This run uses the ASAP7 PDK with modified .lib files. The gates' delay, capacitance and power values were changed, so the results differ from those of the original ASAP7. The other PDK files (.lef, .gds, wire RC) are unchanged.

$ cat config.mk
export PLATFORM = asap7
export DESIGN_NAME = ifid_pipe
export DESIGN_NICKNAME = d
export VERILOG_FILES = /design/src/rtl/mips32_pkg.sv /design/src/rtl/ifid_decode.sv /design/src/rtl/ifid_pipe.sv
export SDC_FILE = /design/constraint.sdc
export NUM_CORES = 1
export LEC_CHECK = 0
export ABC_CLOCK_PERIOD_IN_PS = 1070
export BC_NLDM_LIB_FILES = /design/modified/asap7sc7p5t_AO_RVT_FF_nldm_211120.lib /design/modified/asap7sc7p5t_INVBUF_RVT_FF_nldm_220122.lib /design/modified/asap7sc7p5t_OA_RVT_FF_nldm_211120.lib /design/modified/asap7sc7p5t_SIMPLE_RVT_FF_nldm_211120.lib /design/modified/asap7sc7p5t_SEQ_RVT_FF_nldm_220123.lib
export BUFFER_PORTS_ARGS = -buffer_cell BUFx2_ASAP7_75t_R
export CAP_MARGIN = 0
export CORE_MARGIN = 1.5
export CORE_UTILIZATION = 55
export CORNER = BC
export CTS_CLUSTER_SIZE = 12
export DETAILED_ROUTE_END_ITERATION = 12
export GPL_TIMING_DRIVEN = 0
export MAX_ROUTING_LAYER = M5
export PLACE_DENSITY = 0.84
export SETUP_SLACK_MARGIN = 10.0
export SYNTH_ARGS = -nofsm -noshare
export SYNTH_HDL_FRONTEND = slang
export SYNTH_SLANG_ARGS = --single-unit
$ cat constraint.sdc
# times in ps, capacitances in fF
create_clock -name clk -period 1070 [get_ports clk]
set_input_delay 214 -clock clk [delete_from_list [all_inputs] [get_ports clk]]
set_output_delay 214 -clock clk [all_outputs]
set_load 10 [all_outputs]
$ cat src/rtl/mips32_pkg.sv
// Shared MIPS32 instruction-field definitions and the op-key encoding used by
// the IF/ID stage and the later pipeline stages.
package mips32_pkg;

    localparam logic [31:0] NOP_INS_DEF = 32'h0000_0000;

    localparam int OPC_HI   = 31;
    localparam int OPC_LO   = 26;
    localparam int RS_HI    = 25;
    localparam int RS_LO    = 21;
    localparam int RT_HI    = 20;
    localparam int RT_LO    = 16;
    localparam int RD_HI    = 15;
    localparam int RD_LO    = 11;
    localparam int SHAMT_HI = 10;
    localparam int SHAMT_LO = 6;
    localparam int FUNCT_HI = 5;
    localparam int FUNCT_LO = 0;

    localparam int OP_W = 8;

    // R-type instructions are keyed by funct (LSB set), everything else by opcode.
    function automatic logic [OP_W-1:0] op_key(input logic [5:0] opcode,
                                               input logic [5:0] funct);
        if (opcode == 6'd0) begin
            return {1'b0, funct, 1'b1};
        end
        return {1'b0, opcode, 1'b0};
    endfunction

endpackage

$ cat src/rtl/ifid_decode.sv
// Combinational MIPS32 field splitter: turns an instruction word into the
// register indices, immediates and op key consumed by decode.
module ifid_decode
    import mips32_pkg::*;
#(
    parameter int INS_W = 32
) (
    input  logic [INS_W-1:0] ins_i,
    output logic [4:0]       rs_o,
    output logic [4:0]       rt_o,
    output logic [4:0]       rd_o,
    output logic [4:0]       shamt_o,
    output logic [15:0]      imm16_o,
    output logic [31:0]      simm_o,
    output logic [25:0]      imm26_o,
    output logic [OP_W-1:0]  op_o
);

    logic [5:0] opcode;
    logic [5:0] funct;

    assign opcode  = ins_i[OPC_HI:OPC_LO];
    assign funct   = ins_i[FUNCT_HI:FUNCT_LO];

    assign rs_o    = ins_i[RS_HI:RS_LO];
    assign rt_o    = ins_i[RT_HI:RT_LO];
    assign rd_o    = ins_i[RD_HI:RD_LO];
    assign shamt_o = ins_i[SHAMT_HI:SHAMT_LO];
    assign imm16_o = ins_i[15:0];
    assign simm_o  = {{16{ins_i[15]}}, ins_i[15:0]};
    assign imm26_o = ins_i[25:0];
    assign op_o    = op_key(opcode, funct);

endmodule

$ cat src/rtl/ifid_pipe.sv
// IF/ID pipeline stage: valid/ready on both sides with a two-entry skid
// buffer, synchronous flush, and pre-split instruction fields for decode.
module ifid_pipe
    import mips32_pkg::*;
#(
    parameter int              INS_W   = 32,
    parameter int              PC_W    = 32,
    parameter logic [INS_W-1:0] NOP_INS = INS_W'(NOP_INS_DEF)
) (
    input  logic             clk,
    input  logic             rst,
    input  logic             i_valid,
    output logic             o_ready,
    input  logic [INS_W-1:0] i_ins,
    input  logic [PC_W-1:0]  i_pc,
    input  logic             i_flush,
    output logic             o_valid,
    input  logic             i_ready,
    output logic [INS_W-1:0] o_ins,
    output logic [PC_W-1:0]  o_pc,
    output logic [PC_W-1:0]  o_pc4,
    output logic [4:0]       o_rs,
    output logic [4:0]       o_rt,
    output logic [4:0]       o_rd,
    output logic [4:0]       o_shamt,
    output logic [15:0]      o_imm16,
    output logic [31:0]      o_simm,
    output logic [25:0]      o_imm26,
    output logic [OP_W-1:0]  o_op
);

    logic             m_v_q, m_v_d;
    logic [INS_W-1:0] m_ins_q, m_ins_d;
    logic [PC_W-1:0]  m_pc_q, m_pc_d;
    logic             s_v_q, s_v_d;
    logic [INS_W-1:0] s_ins_q, s_ins_d;
    logic [PC_W-1:0]  s_pc_q, s_pc_d;

    logic accept;

    // o_ready comes straight from the skid flag, so it is registered.
    assign o_ready = !s_v_q;
    assign o_valid = m_v_q;
    assign accept  = i_valid && !s_v_q;

    always_comb begin
        m_v_d   = m_v_q;
        m_ins_d = m_ins_q;
        m_pc_d  = m_pc_q;
        s_v_d   = s_v_q;
        s_ins_d = s_ins_q;
        s_pc_d  = s_pc_q;

        if (i_flush) begin
            m_v_d = 1'b0;
            s_v_d = 1'b0;
        end else if (!m_v_q || i_ready) begin
            // Main is free this cycle: the older skid entry goes first.
            if (s_v_q) begin
                m_v_d   = 1'b1;
                m_ins_d = s_ins_q;
                m_pc_d  = s_pc_q;
            end else if (accept) begin
                m_v_d   = 1'b1;
                m_ins_d = i_ins;
                m_pc_d  = i_pc;
            end else begin
                m_v_d = 1'b0;
            end
            s_v_d = 1'b0;
        end else if (accept) begin
            s_v_d   = 1'b1;
            s_ins_d = i_ins;
            s_pc_d  = i_pc;
        end
    end

    always_ff @(posedge clk) begin
        if (rst) begin
            m_v_q   <= 1'b0;
            m_ins_q <= NOP_INS;
            m_pc_q  <= '0;
            s_v_q   <= 1'b0;
            s_ins_q <= NOP_INS;
            s_pc_q  <= '0;
        end else begin
            m_v_q   <= m_v_d;
            m_ins_q <= m_ins_d;
            m_pc_q  <= m_pc_d;
            s_v_q   <= s_v_d;
            s_ins_q <= s_ins_d;
            s_pc_q  <= s_pc_d;
        end
    end

    // Bubbles present NOP_INS / PC 0 so the decoded fields stay well defined.
    assign o_ins = m_v_q ? m_ins_q : NOP_INS;
    assign o_pc  = m_v_q ? m_pc_q  : '0;
    assign o_pc4 = o_pc + PC_W'(4);

    ifid_decode #(
        .INS_W(INS_W)
    ) u_decode (
        .ins_i   (o_ins),
        .rs_o    (o_rs),
        .rt_o    (o_rt),
        .rd_o    (o_rd),
        .shamt_o (o_shamt),
        .imm16_o (o_imm16),
        .simm_o  (o_simm),
        .imm26_o (o_imm26),
        .op_o    (o_op)
    );

endmodule

$ cat asap7_excerpts/config.mk
# Some lines of asap7/config.mk
# A value set with ?= is a default, which the design's own settings replace.
export DONT_USE_CELLS          = *x1p*_ASAP7* *xp*_ASAP7*
export DONT_USE_CELLS          += SDF* ICG*
export IO_PLACER_H             ?= M4
export IO_PLACER_V             ?= M5
export MIN_ROUTING_LAYER       ?= M2
export MIN_CLK_ROUTING_LAYER   ?= M4
export MAX_ROUTING_LAYER       ?= M7
$ cat asap7_excerpts/tech.lef
# Some lines of asap7/lef/asap7_tech_1x_201209.lef
LAYER M2
  TYPE ROUTING ;
  DIRECTION HORIZONTAL ;
  WIDTH 0.018 ;
  PITCH 0.045 0.036 ;
END M2
LAYER M3
  TYPE ROUTING ;
  DIRECTION VERTICAL ;
  PITCH 0.036 ;
  WIDTH 0.018 ;
END M3
LAYER M4
  TYPE ROUTING ;
  DIRECTION HORIZONTAL ;
  PITCH 0.048 ;
  WIDTH 0.024 ;
END M4
LAYER M5
  TYPE ROUTING ;
  DIRECTION VERTICAL ;
  PITCH 0.048 ;
  WIDTH 0.024 ;
END M5
LAYER M6
  TYPE ROUTING ;
  DIRECTION HORIZONTAL ;
  PITCH 0.064 ;
  WIDTH 0.032 ;
END M6
LAYER M7
  TYPE ROUTING ;
  DIRECTION VERTICAL ;
  PITCH 0.064 ;
  WIDTH 0.032 ;
  TYPE ROUTING ;
  DIRECTION VERTICAL ;
END M7
# Some lines of asap7/lef/asap7sc7p5t_28_R_1x_220121a.lef
SITE asap7sc7p5t
  CLASS CORE ;
  SIZE 0.054 BY 0.270 ;
END asap7sc7p5t
$ cat asap7_excerpts/setRC.tcl
# Some lines of asap7/setRC.tcl
# Resistance in kohm and capacitance in fF, per um of wire. Final timing uses extracted values instead.
set_layer_rc -layer M2 -resistance 4.62311E-02 -capacitance 1.84542E-01
set_layer_rc -layer M3 -resistance 3.63251E-02 -capacitance 1.53955E-01
set_layer_rc -layer M4 -resistance 2.03083E-02 -capacitance 1.89434E-01
set_layer_rc -layer M5 -resistance 1.93005E-02 -capacitance 1.71593E-01
set_layer_rc -layer M6 -resistance 1.18619E-02 -capacitance 1.76146E-01
set_layer_rc -layer M7 -resistance 1.25311E-02 -capacitance 1.47030E-01
set_wire_rc -signal -resistance 3.23151E-02 -capacitance 1.73323E-01
set_wire_rc -clock -resistance 5.13971E-02 -capacitance 1.44549E-01
$ cat asap7_excerpts/modified/cells.lib
/* modified .lib (not the original values) */
/* Excerpt of the modified library that the flow read. It holds, for a selection of cell families,
   the type with the most instances after synthesis of the first run. Some cells of the worst setup
   path after layout of the first run are included. Some of that path's arcs have their delay table,
   with only the index points near the path's slews and loads. Further tables are examples, with
   their first few index points only. All files have the units and conditions of the first. Other
   cells, attributes and tables are omitted. */
/* /design/modified/asap7sc7p5t_AO_RVT_FF_nldm_211120.lib (modified) */
library (asap7sc7p5t_AO_RVT_FF_nldm_211120) {
  delay_model : table_lookup;
  capacitive_load_unit (1,ff);
  leakage_power_unit : "1pW";
  time_unit : "1ps";
  voltage_unit : "1V";
  input_threshold_pct_fall : 50;
  input_threshold_pct_rise : 50;
  nom_voltage : 0.77;
  output_threshold_pct_fall : 50;
  output_threshold_pct_rise : 50;
  slew_lower_threshold_pct_fall : 10;
  slew_lower_threshold_pct_rise : 10;
  slew_upper_threshold_pct_fall : 90;
  slew_upper_threshold_pct_rise : 90;
  lu_table_template (delay_template_7x7_x1) {
    variable_1 : input_net_transition;
    variable_2 : total_output_net_capacitance;
  }
  cell (AO21x1_ASAP7_75t_R) {
    area : 0.08748;
    leakage_power () {
      value : 63.9718;
    }
    pin (Y) {
      direction : output;
      function : "(A1 * A2) + (B)";
      timing () {
        related_pin : "A1";
        timing_sense : positive_unate;
        timing_type : combinational;
        cell_rise (delay_template_7x7_x1) {
          index_1 ("5, 10, 20");
          index_2 ("0.72, 1.44, 2.88");
          values ( \
            "13.0438, 15.4501, 19.7602", \
            "13.9726, 16.3828, 20.6872", \
            "15.5103, 17.9647, 22.3148" \
          );
        }
      }
    }
    pin (A1) {
      direction : input;
      capacitance : 0.489806;
    }
    pin (A2) {
      direction : input;
      capacitance : 0.500997;
    }
    pin (B) {
      direction : input;
      capacitance : 0.501226;
    }
  }
}
/* /design/modified/asap7sc7p5t_INVBUF_RVT_FF_nldm_220122.lib (modified) */
library (asap7sc7p5t_INVBUF_RVT_FF_nldm_211120) {
  lu_table_template (delay_template_7x7_x1) {
    variable_1 : input_net_transition;
    variable_2 : total_output_net_capacitance;
  }
  power_lut_template (power_template_7x7_x1) {
    variable_1 : input_transition_time;
    variable_2 : total_output_net_capacitance;
  }
  cell (BUFx2_ASAP7_75t_R) {
    area : 0.0729;
    leakage_power () {
      value : 50.4476;
    }
    pin (Y) {
      direction : output;
      function : "A";
      timing () {
        related_pin : "A";
        timing_sense : positive_unate;
        timing_type : combinational;
        cell_rise (delay_template_7x7_x1) {
          index_1 ("10, 20, 40, 80");
          index_2 ("5.76, 11.52, 23.04, 46.08");
          values ( \
            "28.0604, 38.5345, 59.123, 100.148", \
            "31.7161, 42.1887, 62.7917, 103.811", \
            "36.8424, 47.415, 68.027, 109.04", \
            "43.6107, 54.1049, 74.8424, 115.891" \
          );
        }
        cell_fall (delay_template_7x7_x1) {
          index_1 ("5, 10, 20, 40, 80, 160");
          index_2 ("1.44, 2.88, 5.76, 11.52");
          values ( \
            "18.0834, 21.0674, 26.2184, 35.5901", \
            "20.2946, 23.2809, 28.3923, 37.7611", \
            "24.5141, 27.5122, 32.6272, 41.9391", \
            "30.9327, 34.1055, 39.3949, 48.8291", \
            "39.871, 43.2917, 48.7268, 58.4222", \
            "52.2519, 56.0365, 61.9646, 71.8517" \
          );
        }
      }
      internal_power () {
        related_pin : "A";
        rise_power (power_template_7x7_x1) {
          index_1 ("5, 10");
          index_2 ("1.44, 2.88");
          values ( \
            "0.229813, 0.240301", \
            "0.222934, 0.232066" \
          );
        }
      }
    }
    pin (A) {
      direction : input;
      capacitance : 0.55396;
    }
  }
  cell (BUFx6f_ASAP7_75t_R) {
    area : 0.1458;
    pin (Y) {
      direction : output;
      function : "A";
      timing () {
        related_pin : "A";
        timing_sense : positive_unate;
        timing_type : combinational;
        cell_rise (delay_template_7x7_x1) {
          index_1 ("20, 40");
          index_2 ("5.76, 11.52");
          values ( \
            "22.9501, 26.8983", \
            "27.7036, 31.7508" \
          );
        }
      }
    }
    pin (A) {
      direction : input;
      capacitance : 1.27983;
    }
  }
  cell (INVx1_ASAP7_75t_R) {
    area : 0.04374;
    leakage_power () {
      value : 19.2436;
    }
    pin (Y) {
      direction : output;
      function : "!A";
      timing () {
        related_pin : "A";
        timing_sense : negative_unate;
        timing_type : combinational;
        cell_rise (delay_template_7x7_x1) {
          index_1 ("5, 10, 20");
          index_2 ("0.72, 1.44, 2.88");
          values ( \
            "7.82505, 10.8004, 16.6267", \
            "10.0519, 13.3341, 19.1341", \
            "13.2032, 17.563, 24.4329" \
          );
        }
      }
    }
    pin (A) {
      direction : input;
      capacitance : 0.60167;
    }
  }
}
/* /design/modified/asap7sc7p5t_OA_RVT_FF_nldm_211120.lib (modified) */
library (asap7sc7p5t_OA_RVT_FF_nldm_211120) {
  lu_table_template (delay_template_7x7_x1) {
    variable_1 : input_net_transition;
    variable_2 : total_output_net_capacitance;
  }
  power_lut_template (power_template_7x7_x1) {
    variable_1 : input_transition_time;
    variable_2 : total_output_net_capacitance;
  }
  cell (OA211x2_ASAP7_75t_R) {
    area : 0.11664;
    leakage_power () {
      value : 75.8103;
    }
    pin (Y) {
      direction : output;
      function : "(A1 * B * C) + (A2 * B * C)";
      timing () {
        related_pin : "A1";
        timing_sense : positive_unate;
        timing_type : combinational;
        cell_rise (delay_template_7x7_x1) {
          index_1 ("5, 10, 20");
          index_2 ("1.44, 2.88, 5.76");
          values ( \
            "22.0693, 25.3576, 30.7887", \
            "23.6877, 26.8669, 32.3241", \
            "26.8038, 30.0602, 35.4969" \
          );
        }
      }
      internal_power () {
        related_pin : "C";
        when : "(!A1 * A2 * B)";
        rise_power (power_template_7x7_x1) {
          index_1 ("5, 10, 20");
          index_2 ("1.44, 2.88, 5.76");
          values ( \
            "0.20559, 0.210965, 0.219237", \
            "0.203684, 0.208876, 0.21722", \
            "0.201317, 0.205704, 0.208263" \
          );
        }
      }
    }
    pin (A1) {
      direction : input;
      capacitance : 0.443756;
    }
    pin (A2) {
      direction : input;
      capacitance : 0.467744;
    }
    pin (B) {
      direction : input;
      capacitance : 0.358354;
    }
    pin (C) {
      direction : input;
      capacitance : 0.366754;
    }
  }
}
/* /design/modified/asap7sc7p5t_SIMPLE_RVT_FF_nldm_211120.lib (modified) */
library (asap7sc7p5t_SIMPLE_RVT_FF_nldm_250407) {
  lu_table_template (delay_template_7x7) {
    variable_1 : input_net_transition;
    variable_2 : total_output_net_capacitance;
  }
  cell (AND3x1_ASAP7_75t_R) {
    area : 0.08748;
    cell_leakage_power : 28.3722;
    leakage_power () {
      value : 28.3722;
    }
    pin (Y) {
      direction : output;
      function : "(A * B * C)";
      timing () {
        related_pin : "A";
        timing_sense : positive_unate;
        timing_type : combinational;
        cell_rise (delay_template_7x7) {
          index_1 ("5, 10, 20");
          index_2 ("0.72, 1.44, 2.88");
          values ( \
            "25.0137, 29.079, 36.0209", \
            "27.0078, 31.0506, 37.9816", \
            "30.9607, 35.0247, 41.9776" \
          );
        }
      }
    }
    pin (A) {
      direction : input;
      capacitance : 0.483458;
    }
    pin (B) {
      direction : input;
      capacitance : 0.453211;
    }
    pin (C) {
      direction : input;
      capacitance : 0.477609;
    }
  }
  cell (NAND2x1_ASAP7_75t_R) {
    area : 0.08748;
    cell_leakage_power : 35.7812;
    leakage_power () {
      value : 35.7812;
    }
    pin (Y) {
      direction : output;
      function : "(!A) + (!B)";
      timing () {
        related_pin : "A";
        timing_sense : negative_unate;
        timing_type : combinational;
        cell_rise (delay_template_7x7) {
          index_1 ("5, 10, 20");
          index_2 ("0.72, 1.44, 2.88");
          values ( \
            "8.14269, 10.2451, 14.3318", \
            "9.86368, 11.9786, 16.0931", \
            "12.909, 15.4254, 19.7022" \
          );
        }
      }
    }
    pin (A) {
      direction : input;
      capacitance : 1.17609;
    }
    pin (B) {
      direction : input;
      capacitance : 1.1778;
    }
  }
  cell (NOR2x1_ASAP7_75t_R) {
    area : 0.08748;
    cell_leakage_power : 25.6888;
    leakage_power () {
      value : 25.6888;
    }
    pin (Y) {
      direction : output;
      function : "(!A * !B)";
      timing () {
        related_pin : "B";
        timing_sense : negative_unate;
        timing_type : combinational;
        cell_fall (delay_template_7x7) {
          index_1 ("20, 40, 80");
          index_2 ("11.52, 23.04, 46.08");
          values ( \
            "65.4503, 114.107, 211.107", \
            "77.1321, 125.822, 222.864", \
            "99.1134, 149.423, 246.554" \
          );
        }
      }
    }
    pin (A) {
      direction : input;
      capacitance : 1.20928;
    }
    pin (B) {
      direction : input;
      capacitance : 1.22565;
    }
  }
  cell (OR3x1_ASAP7_75t_R) {
    area : 0.08748;
    cell_leakage_power : 61.1576;
    leakage_power () {
      value : 61.1576;
    }
    pin (Y) {
      direction : output;
      function : "(A) + (B) + (C)";
      timing () {
        related_pin : "A";
        timing_sense : positive_unate;
        timing_type : combinational;
        cell_rise (delay_template_7x7) {
          index_1 ("5, 10, 20");
          index_2 ("0.72, 1.44");
          values ( \
            "14.479, 17.4958", \
            "16.5187, 19.5393", \
            "19.3047, 22.3689" \
          );
        }
      }
    }
    pin (A) {
      direction : input;
      capacitance : 0.627547;
    }
    pin (B) {
      direction : input;
      capacitance : 0.58866;
    }
    pin (C) {
      direction : input;
      capacitance : 0.620417;
    }
  }
  cell (TIELOx1_ASAP7_75t_R) {
    area : 0.04374;
    cell_leakage_power : 1.22086;
    leakage_power () {
      value : 1.22086;
    }
    pin (L) {
      direction : output;
      function : "0";
    }
  }
  cell (XNOR2x2_ASAP7_75t_R) {
    area : 0.16038;
    cell_leakage_power : 111.143;
    leakage_power () {
      value : 111.143;
    }
    pin (Y) {
      direction : output;
      function : "(A * B) + (!A * !B)";
      timing () {
        related_pin : "A";
        timing_sense : non_unate;
        timing_type : combinational;
        cell_rise (delay_template_7x7) {
          index_1 ("5, 10, 20");
          index_2 ("1.44, 2.88");
          values ( \
            "24.4677, 27.1432", \
            "25.831, 28.5129", \
            "28.2172, 30.8957" \
          );
        }
      }
    }
    pin (A) {
      direction : input;
      capacitance : 0.963194;
    }
    pin (B) {
      direction : input;
      capacitance : 0.902763;
    }
  }
}
/* /design/modified/asap7sc7p5t_SEQ_RVT_FF_nldm_220123.lib (modified) */
library (asap7sc7p5t_SEQ_RVT_FF_nldm_220123) {
  lu_table_template (delay_template_7x7) {
    variable_1 : input_net_transition;
    variable_2 : total_output_net_capacitance;
  }
  power_lut_template (passive_power_template_7x1) {
    variable_1 : input_transition_time;
  }
  cell (DFFHQNx1_ASAP7_75t_R) {
    area : 0.2916;
    leakage_power () {
      value : 81.3769;
    }
    pin (QN) {
      direction : output;
      function : "IQN";
      timing () {
        related_pin : "CLK";
        timing_sense : non_unate;
        timing_type : rising_edge;
        cell_rise (delay_template_7x7) {
          index_1 ("5, 10, 20, 40");
          index_2 ("0.72, 1.44");
          values ( \
            "57.7209, 63.4174", \
            "60.4105, 66.039", \
            "64.7948, 70.4947", \
            "71.1317, 76.8421" \
          );
        }
      }
    }
    pin (CLK) {
      direction : input;
      capacitance : 0.50113;
      internal_power () {
        when : "(!D * !QN)";
        fall_power (passive_power_template_7x1) {
          index_1 ("5, 10");
          values ( \
            "0.781034, 0.774729" \
          );
        }
      }
    }
    pin (D) {
      direction : input;
      capacitance : 0.596496;
    }
    ff (IQN,IQNN) {
      clocked_on : "CLK";
      next_state : "!D";
    }
  }
}
Results with the modified .lib:
== Word level (Yosys, flattened, before mapping) ==
Index checks and enable logic that the tools add are counted.

* Input bits: 69
* Word-level logic and storage cells: 30
* Bits in registers: 130
* ROM bits: 0
* Bits in writable memories: 0
* Bits in latches: 0
* Output and inout port bits: 200
* Memories kept: 0

* Multiplexer cells: 11
* Bitwise logic cells: 2
* Equal/unequal tests: 0
* Shift operators: 0
* $lt $le $gt $ge: 0
* Add/sub/neg operators: 1
* Reductions and logical operators: 10
* $mul: 0
* Div/mod/pow operators: 0

{| class="wikitable"
|+ Operator list
! operator !! count
|-
| two-way mux 32 bit || 6
|-
| adder 32 x 3 -> 32 bit (second input constant) || 1
|-
| two-way mux 8 bit || 2
|-
| logical NOT 6 bit || 1
|-
| AND reduction 3 bit || 2
|-
| two-way mux 1 bit || 3
|-
| OR reduction 3 bit || 1
|-
| logical NOT 1 bit || 2
|-
| inverter 1 bit || 2
|-
| nonzero test 2 bit || 1
|-
| OR reduction 2 bit || 1
|-
| logical AND 1 bit || 1
|-
| logical OR 1 bit || 1
|}

== Depth between registers and ports, before layout ==
Gate-level depths: netlist of the first run.

* Word-level depth: 4
* Mapped depth: 9

== Modules after synthesis ==
A second synthesis of the first run with hierarchy kept.

* Cells, all modules: 1003
* Area total of the unflattened synthesis: 116.188 um^2

{| class="wikitable"
|+ By module, submodules not included
! module !! area each (um^2) !! cells an instance !! times used !! sequential area each (um^2)
|-
| ifid_pipe || 107.659 || 892 || 1 || 37.908
|-
| ifid_decode || 8.529 || 111 || 1 || 0.000
|}

== Worst setup path before layout of the first run ==
No wires, ideal clock.

* Path type: flip-flop to output port
* Start: register m_v_q (netlist: o_valid)
* End: output port o_imm26[15]
* Arrival time: 396.9 ps
* Slack: 459.1 ps
* Cell stages (with the launch flop): 7
* Cells stage by stage: DFFHQNx1 -> BUFx6f -> BUFx2 -> BUFx2 -> BUFx2 -> NOR2x1 -> BUFx2

* Word-level cells in the longest chain between the ends: 1

{| class="wikitable"
|+ RTL lines
! element !! line !! RTL
|-
| from (decl) || ifid_pipe.sv:32 || <nowiki>logic m_v_q, m_v_d;</nowiki>
|-
| from (signal assigned) || ifid_pipe.sv:87 || <nowiki>m_v_q <= m_v_d;</nowiki>
|-
| two-way mux 32 bit || ifid_pipe.sv:97 || <nowiki>assign o_ins = m_v_q ? m_ins_q : NOP_INS;</nowiki>
|-
| to (decl) || ifid_pipe.sv:28 || <nowiki>output logic [25:0] o_imm26,</nowiki>
|}

No other way between the ends.

== Worst setup path after layout of the first run ==
* Start: register m_v_q (netlist: o_valid)
* End: output port o_simm[23]

* Word-level cells in the longest chain between the ends: 1

{| class="wikitable"
|+ RTL lines
! element !! line !! RTL
|-
| two-way mux 32 bit || ifid_pipe.sv:97 ||
|-
| to (decl) || ifid_pipe.sv:27 || <nowiki>output logic [31:0] o_simm,</nowiki>
|}

No other way between the ends.

== Use of the excerpt's cells after synthesis of the first run ==
{| class="wikitable"
|+ Cells by type
! library cell !! count !! total area (um^2)
|-
| BUFx2 || 294 || 21.433
|-
| NOR2x1 || 131 || 11.460
|-
| DFFHQNx1 || 130 || 37.908
|-
| NAND2x1 || 129 || 11.285
|-
| OA211x2 || 128 || 14.930
|-
| AO21x1 || 66 || 5.774
|-
| OR3x1 || 19 || 1.662
|-
| INVx1 || 11 || 0.481
|-
| XNOR2x2 || 8 || 1.283
|-
| BUFx6f || 5 || 0.729
|-
| AND3x1 || 3 || 0.262
|-
| TIELOx1 || 1 || 0.044
|-
| types not in the excerpt (19) || 81 || 9.215
|-
| total || 1006 || 116.465
|}

== Worst setup path after layout of the first run, arc by arc ==
Loads are pin plus wire capacitance. Wire resistance can move a delay away from a plain table lookup.

* Path type: flip-flop to output port
* Clock arrival at the launching flip-flop: 83.7 ps

{| class="wikitable"
|+ Arc by arc
! library cell !! timing arc !! edge in and out !! input wire delay (ps) !! input slew (ps) !! output load (fF) !! arc delay (ps)
|-
| DFFHQNx1 || CLK to QN || rise to rise || 0.0 || 15.1 || 1.29 || 67.1
|-
| BUFx6f || A to Y || rise to rise || 0.0 || 27.7 || 7.93 || 25.9
|-
| BUFx2 || A to Y || rise to rise || 0.2 || 16.5 || 7.19 || 32.8
|-
| BUFx2 || A to Y || rise to rise || 0.4 || 33.8 || 11.26 || 43.5
|-
| BUFx2 || A to Y || rise to rise || 3.5 || 53.7 || 14.85 || 53.0
|-
| NOR2x1 || B to Y || rise to fall || 3.4 || 69.9 || 14.15 || 102.9
|-
| BUFx2 || A to Y || fall to fall || 4.6 || 154.6 || 0.59 || 49.2
|-
| BUFx2 || A to Y || fall to fall || 0.0 || 13.1 || 10.46 || 36.4
|}

* Arrival time: 508.4 ps
* Data required time: 856.0 ps
* Slack: 347.6 ps

Results with the modified .lib:
==> qor.txt, run 1 <==
N_diodes -> 0
Post-route setup slack -> 348 ps
Largest net degree at the start of global routing -> 22
Pre-CTS setup slack -> 445 ps
Detailed Place HPWL -> 2360 um
Commonest cells in the netlist -> BUFx2, NOR2x1, DFFHQNx1, NAND2x1, OA211x2
CP Capture Type -> primary output
Clock Skews -> 6.23 ps
First-pass GRT wire length -> 4530 um
Max Clock Freq -> 1380 MHz
Final non-filler cell total -> 1410
Worst-path clk slew -> 15 ps
Outcome -> finished, final reports clean
Core box area -> 208 um^2
# nets final -> 1361
Grt total ovfl -> 0
Synth top area cells -> DFFHQNx1, BUFx2, OA211x2, NOR2x1, NAND2x1
CTS tree -> built
Synth cell types -> 31
Top-area cell type share of the netlist area -> 32.5%
# rows -> 53
M4 usage -> 6.71%
GRT Util Overall -> 15.1%
Pre-Repair DR Iteration Count -> 4
Die ar. -> 308 um^2
Peak supply drop -> 1.63 mV
Slew Limit Fails -> 0
Dpl cell area -> 139 um^2
Top FF cell, synth -> DFFHQNx1
Total routed wirelength -> 3010 um
Fin Setup TNS -> 0 ps
Post-CTS Resized -> 0
Max cap viols -> 0
Iter 0 DRT Violations -> 185
HP Class -> flip-flop to flip-flop
Unrepaired setup endpoints after global routing -> false
Global placement routability congestion -> 0.688
Most Crowded Layer GR -> M2
Post-synth ARST share -> 0%
Arrival time at the worst endpoint -> 508 ps
Count leader, synth -> BUFx2
Critical Path RT -> 856 ps
Worst path max stage delay -> 103 ps
Register area share after synthesis -> 32.5%
Worst path most repeated cell -> BUFx2
Cell Chain, Critical Path -> BUFx6f -> BUFx2 -> BUFx2 -> BUFx2 -> NOR2x1 -> BUFx2 -> BUFx2
Post-synth net total -> 1075
Die Ht -> 17.6 um
Placed Cells -> 1379
Static Leak -> 58.1 nW
Area grow syn2layout -> 25.0%
M2 Use GR -> 24.5%
# clock sinks -> 130
Die Width -> 17.6 um
Avg WL per Cell -> 2.13 um
M3 usage -> 21.9%
Vias in the first global route -> 8965
Post-Syn Instances -> 1006
ANT nets after route -> 0
Clock latency on the worst-skew pair -> 87 ps
Worst rel slew slack -> 46.3%
Tcrit/Tclk final -> 67.5%
Syn_area_per_cell -> 0.116 um^2
Initial Util -> 56.0%
Ys Warns -> 1
Clock buffer depth -> 2
Core Util, Final -> 70.0%
CTS root buffer -> BUFx4
H-Tree Depth -> 4
CP Buf/Inv Count -> 6
Synthesis-stage register bit count -> 130
Final hold vios -> 0
Post-synthesis instance area -> 116 um^2
Hold Buf Count CTS -> 0
Critical path class -> flip-flop to primary output
IO Count -> 269
Via count -> 9577
Final setup fails -> 0
Worst Tran Pin Value -> 172 ps
Delay-heaviest family, CP -> buffers and inverters
Share of cells above drive strength 1 -> 58.7%
Num CTS Buffers -> 17
Final min period -> 722 ps
DR vias/cell -> 6.79
Setup bufs post-CTS -> 0
Startpoint class of the critical path -> flip-flop
Power per standard cell area -> 3710 mW/mm^2
Finished Cell Area -> 146 um^2
Port Buffer Count -> 267
Leading area contributor after synthesis -> DFFHQNx1
Critical path fanouts, max -> 21
DRC violations left -> 0
CP max-delay cell -> NOR2x1
## cells in the final DEF, fill, tap and decap left out, types with 10 or more instances in the layout
cell type / n
BUFx2: 562
NOR2x1: 131
DFFHQNx1: 130
NAND2x1: 129
OA211x2: 128
AO21x1: 66
OR3x1: 19
BUFx10: 16
OR4x1: 14
OR5x1: 13
INVx1: 11
OA21x2: 10
## flip-flops by register name, summed over array words and instances, names as in the netlist
signal	flops
s_pc_q	32
s_v_q	1
s_ins_q	32
m_ins_q	32
o_valid	1
m_pc_q	32
## layout make-up
type,count,area (um^2)
Clock inverter,7,0.875
Inverter,12,0.539
Tie cell,1,0.0437
Tap cell,106,3.09
Timing Repair Buffer,267,19.5
Fill cell,1185,62.3
Buffer,306,22.8
Clock buffer,24,5.66
Sequential cell,130,37.9
Multi-Input combinational cell,557,55.2
## logic make-up (layout without fill, tap and decap cells)
family,count (synthesis),in the layout,synth area share [%]
flip-flops,130,130,32.5
buffers and inverters,318,616,20.0
AO/OA/AOI/OAI,218,218,20.2
XOR/XNOR,13,13,1.82
AND/OR/NAND/NOR,326,326,25.3
other,1,1,0.0376
## worst paths after layout
check	from	endpoint	slack (ps)	cells after the start
setup reg to reg	o_valid	m_pc_q[29]	759	9
setup / recovery	o_valid	o_simm[23]	348	7
hold reg to reg	s_ins_q[25]	s_ins_q[25]	100	3
hold / removal	s_ins_q[25]	s_ins_q[25]	100	3
## tightest hold or removal path: cells and delay by family (launching register included)
kind	cells	cell delay, ps
DFF	1	69
AOI/OAI and AO/OA	1	27
buffers and inverters	1	18
and+or+nand+nor	1	8
## layer usage
layer	up-vias	routed length, um
M3	710	1340
M7	-	0
M6	0	0
M2	4987	1070
M4	151	435
M1	3729	-
M5	0	159
## where the power goes
part	leakage [nW]	switching [mW]	internal, mW
Combinational	43.1	0.0446	0.0399
Clock	3.52	0.0796	0.160
Sequential	11.5	0.00959	0.206
Total	58.1	0.134	0.406
## per-stage QoR
stage / hold WS (ps) / total power, mW
final: 100 / 0.540
after global routing: 101 / 0.550
after CTS: 100 / 0.540
after detailed placement: 99.2 / 0.307
after global placement: 98.8 / 0.306
after floorplan: 97.8 / 0.288
No activity file was read; power rests on OpenSTA's default activity.
==> run 2, diff against run 1 <==
--- a/config.mk
+++ b/config.mk
@@ -5,18 +5,18 @@
 export SDC_FILE = /design/constraint.sdc
 export NUM_CORES = 1
 export LEC_CHECK = 0
-export ABC_CLOCK_PERIOD_IN_PS = 1070
+export ABC_CLOCK_PERIOD_IN_PS = 605
 export BC_NLDM_LIB_FILES = /design/modified/asap7sc7p5t_AO_RVT_FF_nldm_211120.lib /design/modified/asap7sc7p5t_INVBUF_RVT_FF_nldm_220122.lib /design/modified/asap7sc7p5t_OA_RVT_FF_nldm_211120.lib /design/modified/asap7sc7p5t_SIMPLE_RVT_FF_nldm_211120.lib /design/modified/asap7sc7p5t_SEQ_RVT_FF_nldm_220123.lib
 export BUFFER_PORTS_ARGS = -buffer_cell BUFx2_ASAP7_75t_R
 export CAP_MARGIN = 0
 export CORE_MARGIN = 1.5
-export CORE_UTILIZATION = 55
+export CORE_UTILIZATION = 49
 export CORNER = BC
 export CTS_CLUSTER_SIZE = 12
 export DETAILED_ROUTE_END_ITERATION = 12
 export GPL_TIMING_DRIVEN = 0
 export MAX_ROUTING_LAYER = M5
-export PLACE_DENSITY = 0.84
+export PLACE_DENSITY = 0.8
 export SETUP_SLACK_MARGIN = 10.0
 export SYNTH_ARGS = -nofsm -noshare
 export SYNTH_HDL_FRONTEND = slang
==> constraint.sdc (replaced) <==
# times in ps, capacitances in fF
create_clock -name clk -period 605 [get_ports clk]
set_input_delay 121 -clock clk [delete_from_list [all_inputs] [get_ports clk]]
set_output_delay 121 -clock clk [all_outputs]
set_load 10 [all_outputs]
Results with the modified .lib:
==> run 2 against run 1 <==
Register-to-register slack worse by 470 ps. Sequential power grew 77%. Hold slack worse by 35 ps. Non-clock buffer count unchanged. Combinational power grew 78%. First-iteration DRC count rose by 6.5%. Sequential cell count is the same. Global-route usage down 1.1 points. Critical path type unchanged.
==> qor.txt, run 2 (synthesis gave the netlist of run 1 again) <==
First-pass GRT wire length -> 4670 um (+3.2%)
Commonest non-fill, non-tap cell in the layout -> BUFx2
Largest net degree at the start of global routing -> 22 (unchanged)
Final hold vios -> 0 (unchanged)
Num CTS Buffers -> 17 (unchanged)
Setup bufs post-CTS -> 0 (unchanged)
Cell Chain, Critical Path -> BUFx6f -> BUFx2 -> BUFx2 -> BUFx2 -> NOR2x2 -> BUFx2 -> BUFx2
Critical Path RT -> 484 ps (-372 ps)
Final min period -> 570 ps
H-Tree Depth -> 4 (unchanged)
Vias in the first global route -> 8837 (-1.4%)
Pre-Repair DR Iteration Count -> 4 (unchanged)
Die Width -> 18.4 um (+4.9%)
Die ar. -> 339 um^2 (+10%)
Global placement routability congestion -> 0.650 (-5.6%)
Detailed Place HPWL -> 2440 um (+3.2%)
Commonest non-fill, non-tap cells in the layout -> BUFx2, NOR2x1, DFFHQNx1
Iter 0 DRT Violations -> 197 (+6.5%)
DR vias/cell -> 6.74 (-0.73%)
DRC violations left -> 0 (unchanged)
Fin Setup TNS -> 0 ps (unchanged)
CTS root buffer -> BUFx4
CP Buf/Inv Count -> 6 (unchanged)
Avg WL per Cell -> 2.21 um (+3.5%)
Max cap viols -> 0 (unchanged)
Static Leak -> 58.0 nW (-0.21%)
Worst rel slew slack -> 73.5% (+27 points)
Critical path class -> flip-flop to primary output
Die Ht -> 18.4 um (+4.9%)
Clock buffer depth -> 2 (unchanged)
Arrival time at the worst endpoint -> 449 ps (-59 ps)
Worst-path clk slew -> 15 ps (about the same)
CP Capture Type -> primary output
Worst path most repeated cell -> BUFx2
Total routed wirelength -> 3130 um (+4.1%)
CTS tree -> built
Dpl cell area -> 139 um^2 (+0.13%)
# rows -> 56 (+5.7%)
Critical path fanouts, max -> 11 (-48%)
ANT nets after route -> 0 (unchanged)
Unrepaired setup endpoints after global routing -> false
Worst Tran Pin Value -> 84.7 ps (-87.3 ps)
Power per standard cell area -> 6460 mW/mm^2 (+74%)
Startpoint class of the critical path -> flip-flop
Via count -> 9561 (-0.17%)
Delay-heaviest family, CP -> buffers and inverters
Initial Util -> 50.1% (-6.0 points)
Core box area -> 233 um^2 (+12%)
Finished Cell Area -> 146 um^2 (+0.12%)
CP max-delay cell -> DFFHQNx1
Outcome -> finished, final reports clean
Clock latency on the worst-skew pair -> 85 ps (-2 ps)
Worst path max stage delay -> 67 ps (-36 ps)
Area grow syn2layout -> 25.1%
Tcrit/Tclk final -> 94.2%
HP Class -> input pin to flip-flop
Worst hold slack -> 64.5 ps (-35.5 ps)
Max Clock Freq -> 1750 MHz
Clock Skews -> 4.74 ps (-1.48 ps)
IO Count -> 269 (unchanged)
# fillers -> 1297 (+9.5%)
# nets final -> 1362 (+0.073%)
Final setup fails -> 0 (unchanged)
Slew Limit Fails -> 0 (unchanged)
Port Buffer Count -> 267 (unchanged)
N_diodes -> 0 (unchanged)
Grt total ovfl -> 0 (unchanged)
# clock sinks -> 130 (unchanged)
GRT Util Overall -> 14.0% (-1.1 points)
Share of cells above drive strength 1 -> 58.9% (+0.14 points)
Peak supply drop -> 3.04 mV (+87%)
## run 2: area by class of cell
type                       count  area (um^2)  area share, %
clock inverter                 8        0.948          0.650
tie                            1       0.0437         0.0300
tap                          112         3.27           2.24
clock buffer                  24         5.38           3.69
inverter                      12        0.539          0.370
timing repair buffer         267         19.5           13.4
sequential                   130         37.9           26.0
buffer                       306         22.8           15.6
multi-input combinational    558         55.4           38.0
## run 2: what timing repair did
item | 4_1_cts | 5_1_grt
hold buffers | 0 | 0
resized for setup | 1 | 1
cloned | 0 | 1
endpoints found under the setup margin | 21 | 20
## run 2: worst paths after layout
check | startpoint | endpoint | slack (ps) | cells after the start
setup / recovery | o_valid | o_simm[28] | 35 | 7
hold / removal | i_flush | o_valid | 65 | 3
setup reg to reg | s_v_q | s_ins_q[18] | 287 | 8
hold reg to reg | s_ins_q[17] | s_ins_q[17] | 100 | 3
## run 2: tightest hold or removal path, cell delays in order
cell,delay [ps]
BUFx2,16
NOR2x1,15
OA21x2,16
## run 2: where the power goes
| part | internal (mW) | switching, mW | leakage, nW |
|---|---|---|---|
| Sequential | 0.365 | 0.0173 | 11.5 |
| Combinational | 0.0705 | 0.0794 | 43.1 |
| Clock | 0.266 | 0.142 | 3.35 |
## run 2: metrics by stage
stage	power (mW)	util [%]	std cells	setup slack (ps)
final	0.941	62.6	1418	35.1
after detailed placement	0.543	59.8	1385	78.2
after CTS	0.943	62.6	1417	20.3
after floorplan	0.510	-	1006	87.1
after global placement	0.542	59.8	1385	83.9
after global routing	0.959	62.6	1418	17.0
## run 2: layer usage
layer	vias to the layer above	GRT usage, %	share of wire (%)	wire [um]
M1	3733	-	-	-
M2	5001	24.2	38	1180
M3	730	19.4	43	1350
M4	97	6.30	15	470
M5	0	3.16	4.0	124
M6	0	-	0	0
M7	-	-	0	0
==> run 3, diff against run 2 <==
--- a/config.mk
+++ b/config.mk
@@ -8,15 +8,14 @@
 export ABC_CLOCK_PERIOD_IN_PS = 605
 export BC_NLDM_LIB_FILES = /design/modified/asap7sc7p5t_AO_RVT_FF_nldm_211120.lib /design/modified/asap7sc7p5t_INVBUF_RVT_FF_nldm_220122.lib /design/modified/asap7sc7p5t_OA_RVT_FF_nldm_211120.lib /design/modified/asap7sc7p5t_SIMPLE_RVT_FF_nldm_211120.lib /design/modified/asap7sc7p5t_SEQ_RVT_FF_nldm_220123.lib
 export BUFFER_PORTS_ARGS = -buffer_cell BUFx2_ASAP7_75t_R
-export CAP_MARGIN = 0
 export CORE_MARGIN = 1.5
-export CORE_UTILIZATION = 49
+export CORE_UTILIZATION = 40
 export CORNER = BC
 export CTS_CLUSTER_SIZE = 12
 export DETAILED_ROUTE_END_ITERATION = 12
 export GPL_TIMING_DRIVEN = 0
 export MAX_ROUTING_LAYER = M5
-export PLACE_DENSITY = 0.8
+export PLACE_DENSITY = 0.68
 export SETUP_SLACK_MARGIN = 10.0
 export SYNTH_ARGS = -nofsm -noshare
 export SYNTH_HDL_FRONTEND = slang
Results with the modified .lib:
==> run 3 against run 2 <==
Die area rose by 19%. Critical endpoint is now o_ins[15]. Count of clock-buffer cells in the layout fell by 3. Cell count rose by 0.85%. Hold slack got worse by 2.2 ps. Utilization fell by 11 points. Global-route usage fell by 2.1 points. Fmax fell by 0.73%. Non-clock buffer count did not move. Via count fell by 1.0%. First-iteration DRC count fell by 8.6%. Sequential share of layout area fell by 0.20 points. Critical path depth did not move.
==> qor.txt, run 3 (synthesis gave the netlist of run 1 again) <==
Outcome -> finished, final reports clean
Critical Path RT -> 484 ps (about the same)
Detailed Place HPWL -> 2450 um (+0.45%)
Vias in the first global route -> 8739 (-1.1%)
Tcrit/Tclk final -> 94.9% (+0.69 points)
Commonest non-fill, non-tap cells in the layout -> BUFx2, NOR2x1, DFFHQNx1
Global placement routability congestion -> 0.612 (-5.8%)
First-pass GRT wire length -> 4700 um (+0.53%)
Fin Setup TNS -> 0 ps (unchanged)
Worst-path clk slew -> 17 ps (about the same)
Max Clock Freq -> 1740 MHz (-0.73%)
Hold Buf Count CTS -> 0 (unchanged)
M2 Use GR -> 20.8% (-3.5 points)
Setup bufs post-CTS -> 0 (unchanged)
Num CTS Buffers -> 17 (unchanged)
CP Capture Type -> primary output
Worst Tran Pin Value -> 84.0 ps (-0.619 ps)
Die ar. -> 403 um^2 (+19%)
CTS root buffer -> BUFx4
Cell Chain, Critical Path -> BUFx6f -> BUFx2 -> BUFx2 -> BUFx2 -> NOR2x2 -> BUFx2 -> BUFx2
M4 usage -> 4.92% (-1.4 points)
Final hold vios -> 0 (unchanged)
Pre-Repair DR Iteration Count -> 3 (-1)
Clock buffer depth -> 2 (unchanged)
Register area -> 37.9 um^2 (unchanged)
Final min period -> 574 ps (+4.18 ps)
Peak supply drop -> 2.00 mV (-34%)
Arrival time at the worst endpoint -> 453 ps (+4 ps)
# nets final -> 1362 (unchanged)
DRC violations left -> 0 (unchanged)
Share of cells above drive strength 1 -> 58.9% (unchanged)
Via count -> 9465 (-1.0%)
# fillers -> 1563 (+21%)
Startpoint class of the critical path -> flip-flop
Slew Limit Fails -> 0 (unchanged)
Static Leak -> 57.8 nW (-0.34%)
HP Class -> input pin to flip-flop
Worst rel slew slack -> 73.7% (+0.19 points)
Multi-input logic area -> 55.4 um^2 (unchanged)
# clock sinks -> 130 (unchanged)
Most Crowded Layer GR -> M2
Avg WL per Cell -> 2.20 um (-0.30%)
Total length of routed M3 wires -> 1320 um (-2.1%)
Iter 0 DRT Violations -> 180 (-8.6%)
CTS tree -> built
M3 usage -> 16.2% (-3.2 points)
Die Ht -> 20.1 um (+8.9%)
CP max-delay cell -> DFFHQNx1
DR vias/cell -> 6.62 (-1.8%)
Total routed wirelength -> 3140 um (+0.54%)
Grt total ovfl -> 0 (unchanged)
GRT Util Overall -> 11.9% (-2.1 points)
Wire length on M2 -> 1260 um (+6.2%)
IO Count -> 269 (unchanged)
Core box area -> 285 um^2 (+22%)
Initial Util -> 40.9% (-9.1 points)
Largest net degree at the start of global routing -> 22 (unchanged)
Clock latency on the worst-skew pair -> 85 ps (about the same)
Area grow syn2layout -> 26.1%
WL M4 -> 391 um (-17%)
Worst path most repeated cell -> BUFx2
Max cap viols -> 0 (unchanged)
Worst path max stage delay -> 68 ps (about the same)
Clock Skews -> 3.95 ps (-0.792 ps)
Unrepaired setup endpoints after global routing -> false
Critical path fanouts, max -> 11 (unchanged)
Commonest non-fill, non-tap cell in the layout -> BUFx2
ANT nets after route -> 0 (unchanged)
Final Power -> 918 uW (-2.4%)
N_diodes -> 0 (unchanged)
Die Width -> 20.1 um (+8.9%)
Critical path class -> flip-flop to primary output
Final setup fails -> 0 (unchanged)
# rows -> 62 (+11%)
H-Tree Depth -> 4 (unchanged)
Power per standard cell area -> 6250 mW/mm^2 (-3.2%)
Port Buffer Count -> 267 (unchanged)
-- run 3: changes by cell type in the layout (fill, tap and decap cells not counted), sizes merged --
cell / previous run / this run
BUF: 597 / 594
CKINVDC: 1 / 6
INV: 19 / 17
-- run 3: worst paths after layout --
| path | cells past startpoint | startpoint | slack (ps) | end |
|---|---|---|---|---|
| worst max-delay path | 7 | o_valid | 31 | o_ins[15] |
| worst min-delay path | 3 | i_flush | 62 | o_valid |
| worst max register to register | 8 | s_v_q | 286 | s_pc_q[21] |
| worst min register to register | 3 | s_ins_q[10] | 100 | s_ins_q[10] |
-- run 3: layout make-up --
class	instances	area share, %
multi-input combinational	558	37.7
buffer	306	15.5
clock inverter	11	1.79
clock buffer	21	3.05
sequential	130	25.8
inverter	12	0.367
timing repair buffer	267	13.3
tap	124	2.46
tie	1	0.0298
-- run 3: worst max-delay path: cells and delay by family, from the launching register on --
family / cells / cell delay, ps
DFF: 1 / 68
and+or+nand+nor: 1 / 51
buffers and inverters: 6 / 237
-- run 3: what timing repair did --
item / 4_1_cts / 5_1_grt
cloned: 0 / 1
resized for setup: 1 / 1
setup endpoints to repair: 21 / 20
pin swaps: 0 / 0
-- run 3: metal layers --
metal | up-vias | part of all wire [%]
M4 | 127 | 12
M5 | 0 | 5.5
M1 | 3733 | -
M3 | 587 | 42
M2 | 5018 | 40
M7 | - | 0
M6 | 0 | 0
-- run 3: metrics by stage --
step | area, um^2 | hold slack [ps] | util (%) | instances | setup WS (ps)
5_1_grt | 147 | 59.0 | 51.6 | 1430 | 11.0
6_report | 147 | 62.3 | 51.6 | 1430 | 30.9
4_1_cts | 147 | 59.9 | 51.5 | 1429 | 13.8
3_5_place_dp | 140 | 98.8 | 49.0 | 1397 | 74.0
2_1_floorplan | 116 | 97.8 | - | 1006 | 87.1
3_3_place_gp | 140 | 98.8 | 49.0 | 1397 | 77.3
-- run 3: where the power goes --
group | internal, mW | switching, mW | leakage [nW] | total (mW)
registers | 0.365 | 0.0168 | 11.5 | 0.382
logic | 0.0705 | 0.0790 | 43.1 | 0.150
clock network | 0.230 | 0.157 | 3.16 | 0.387
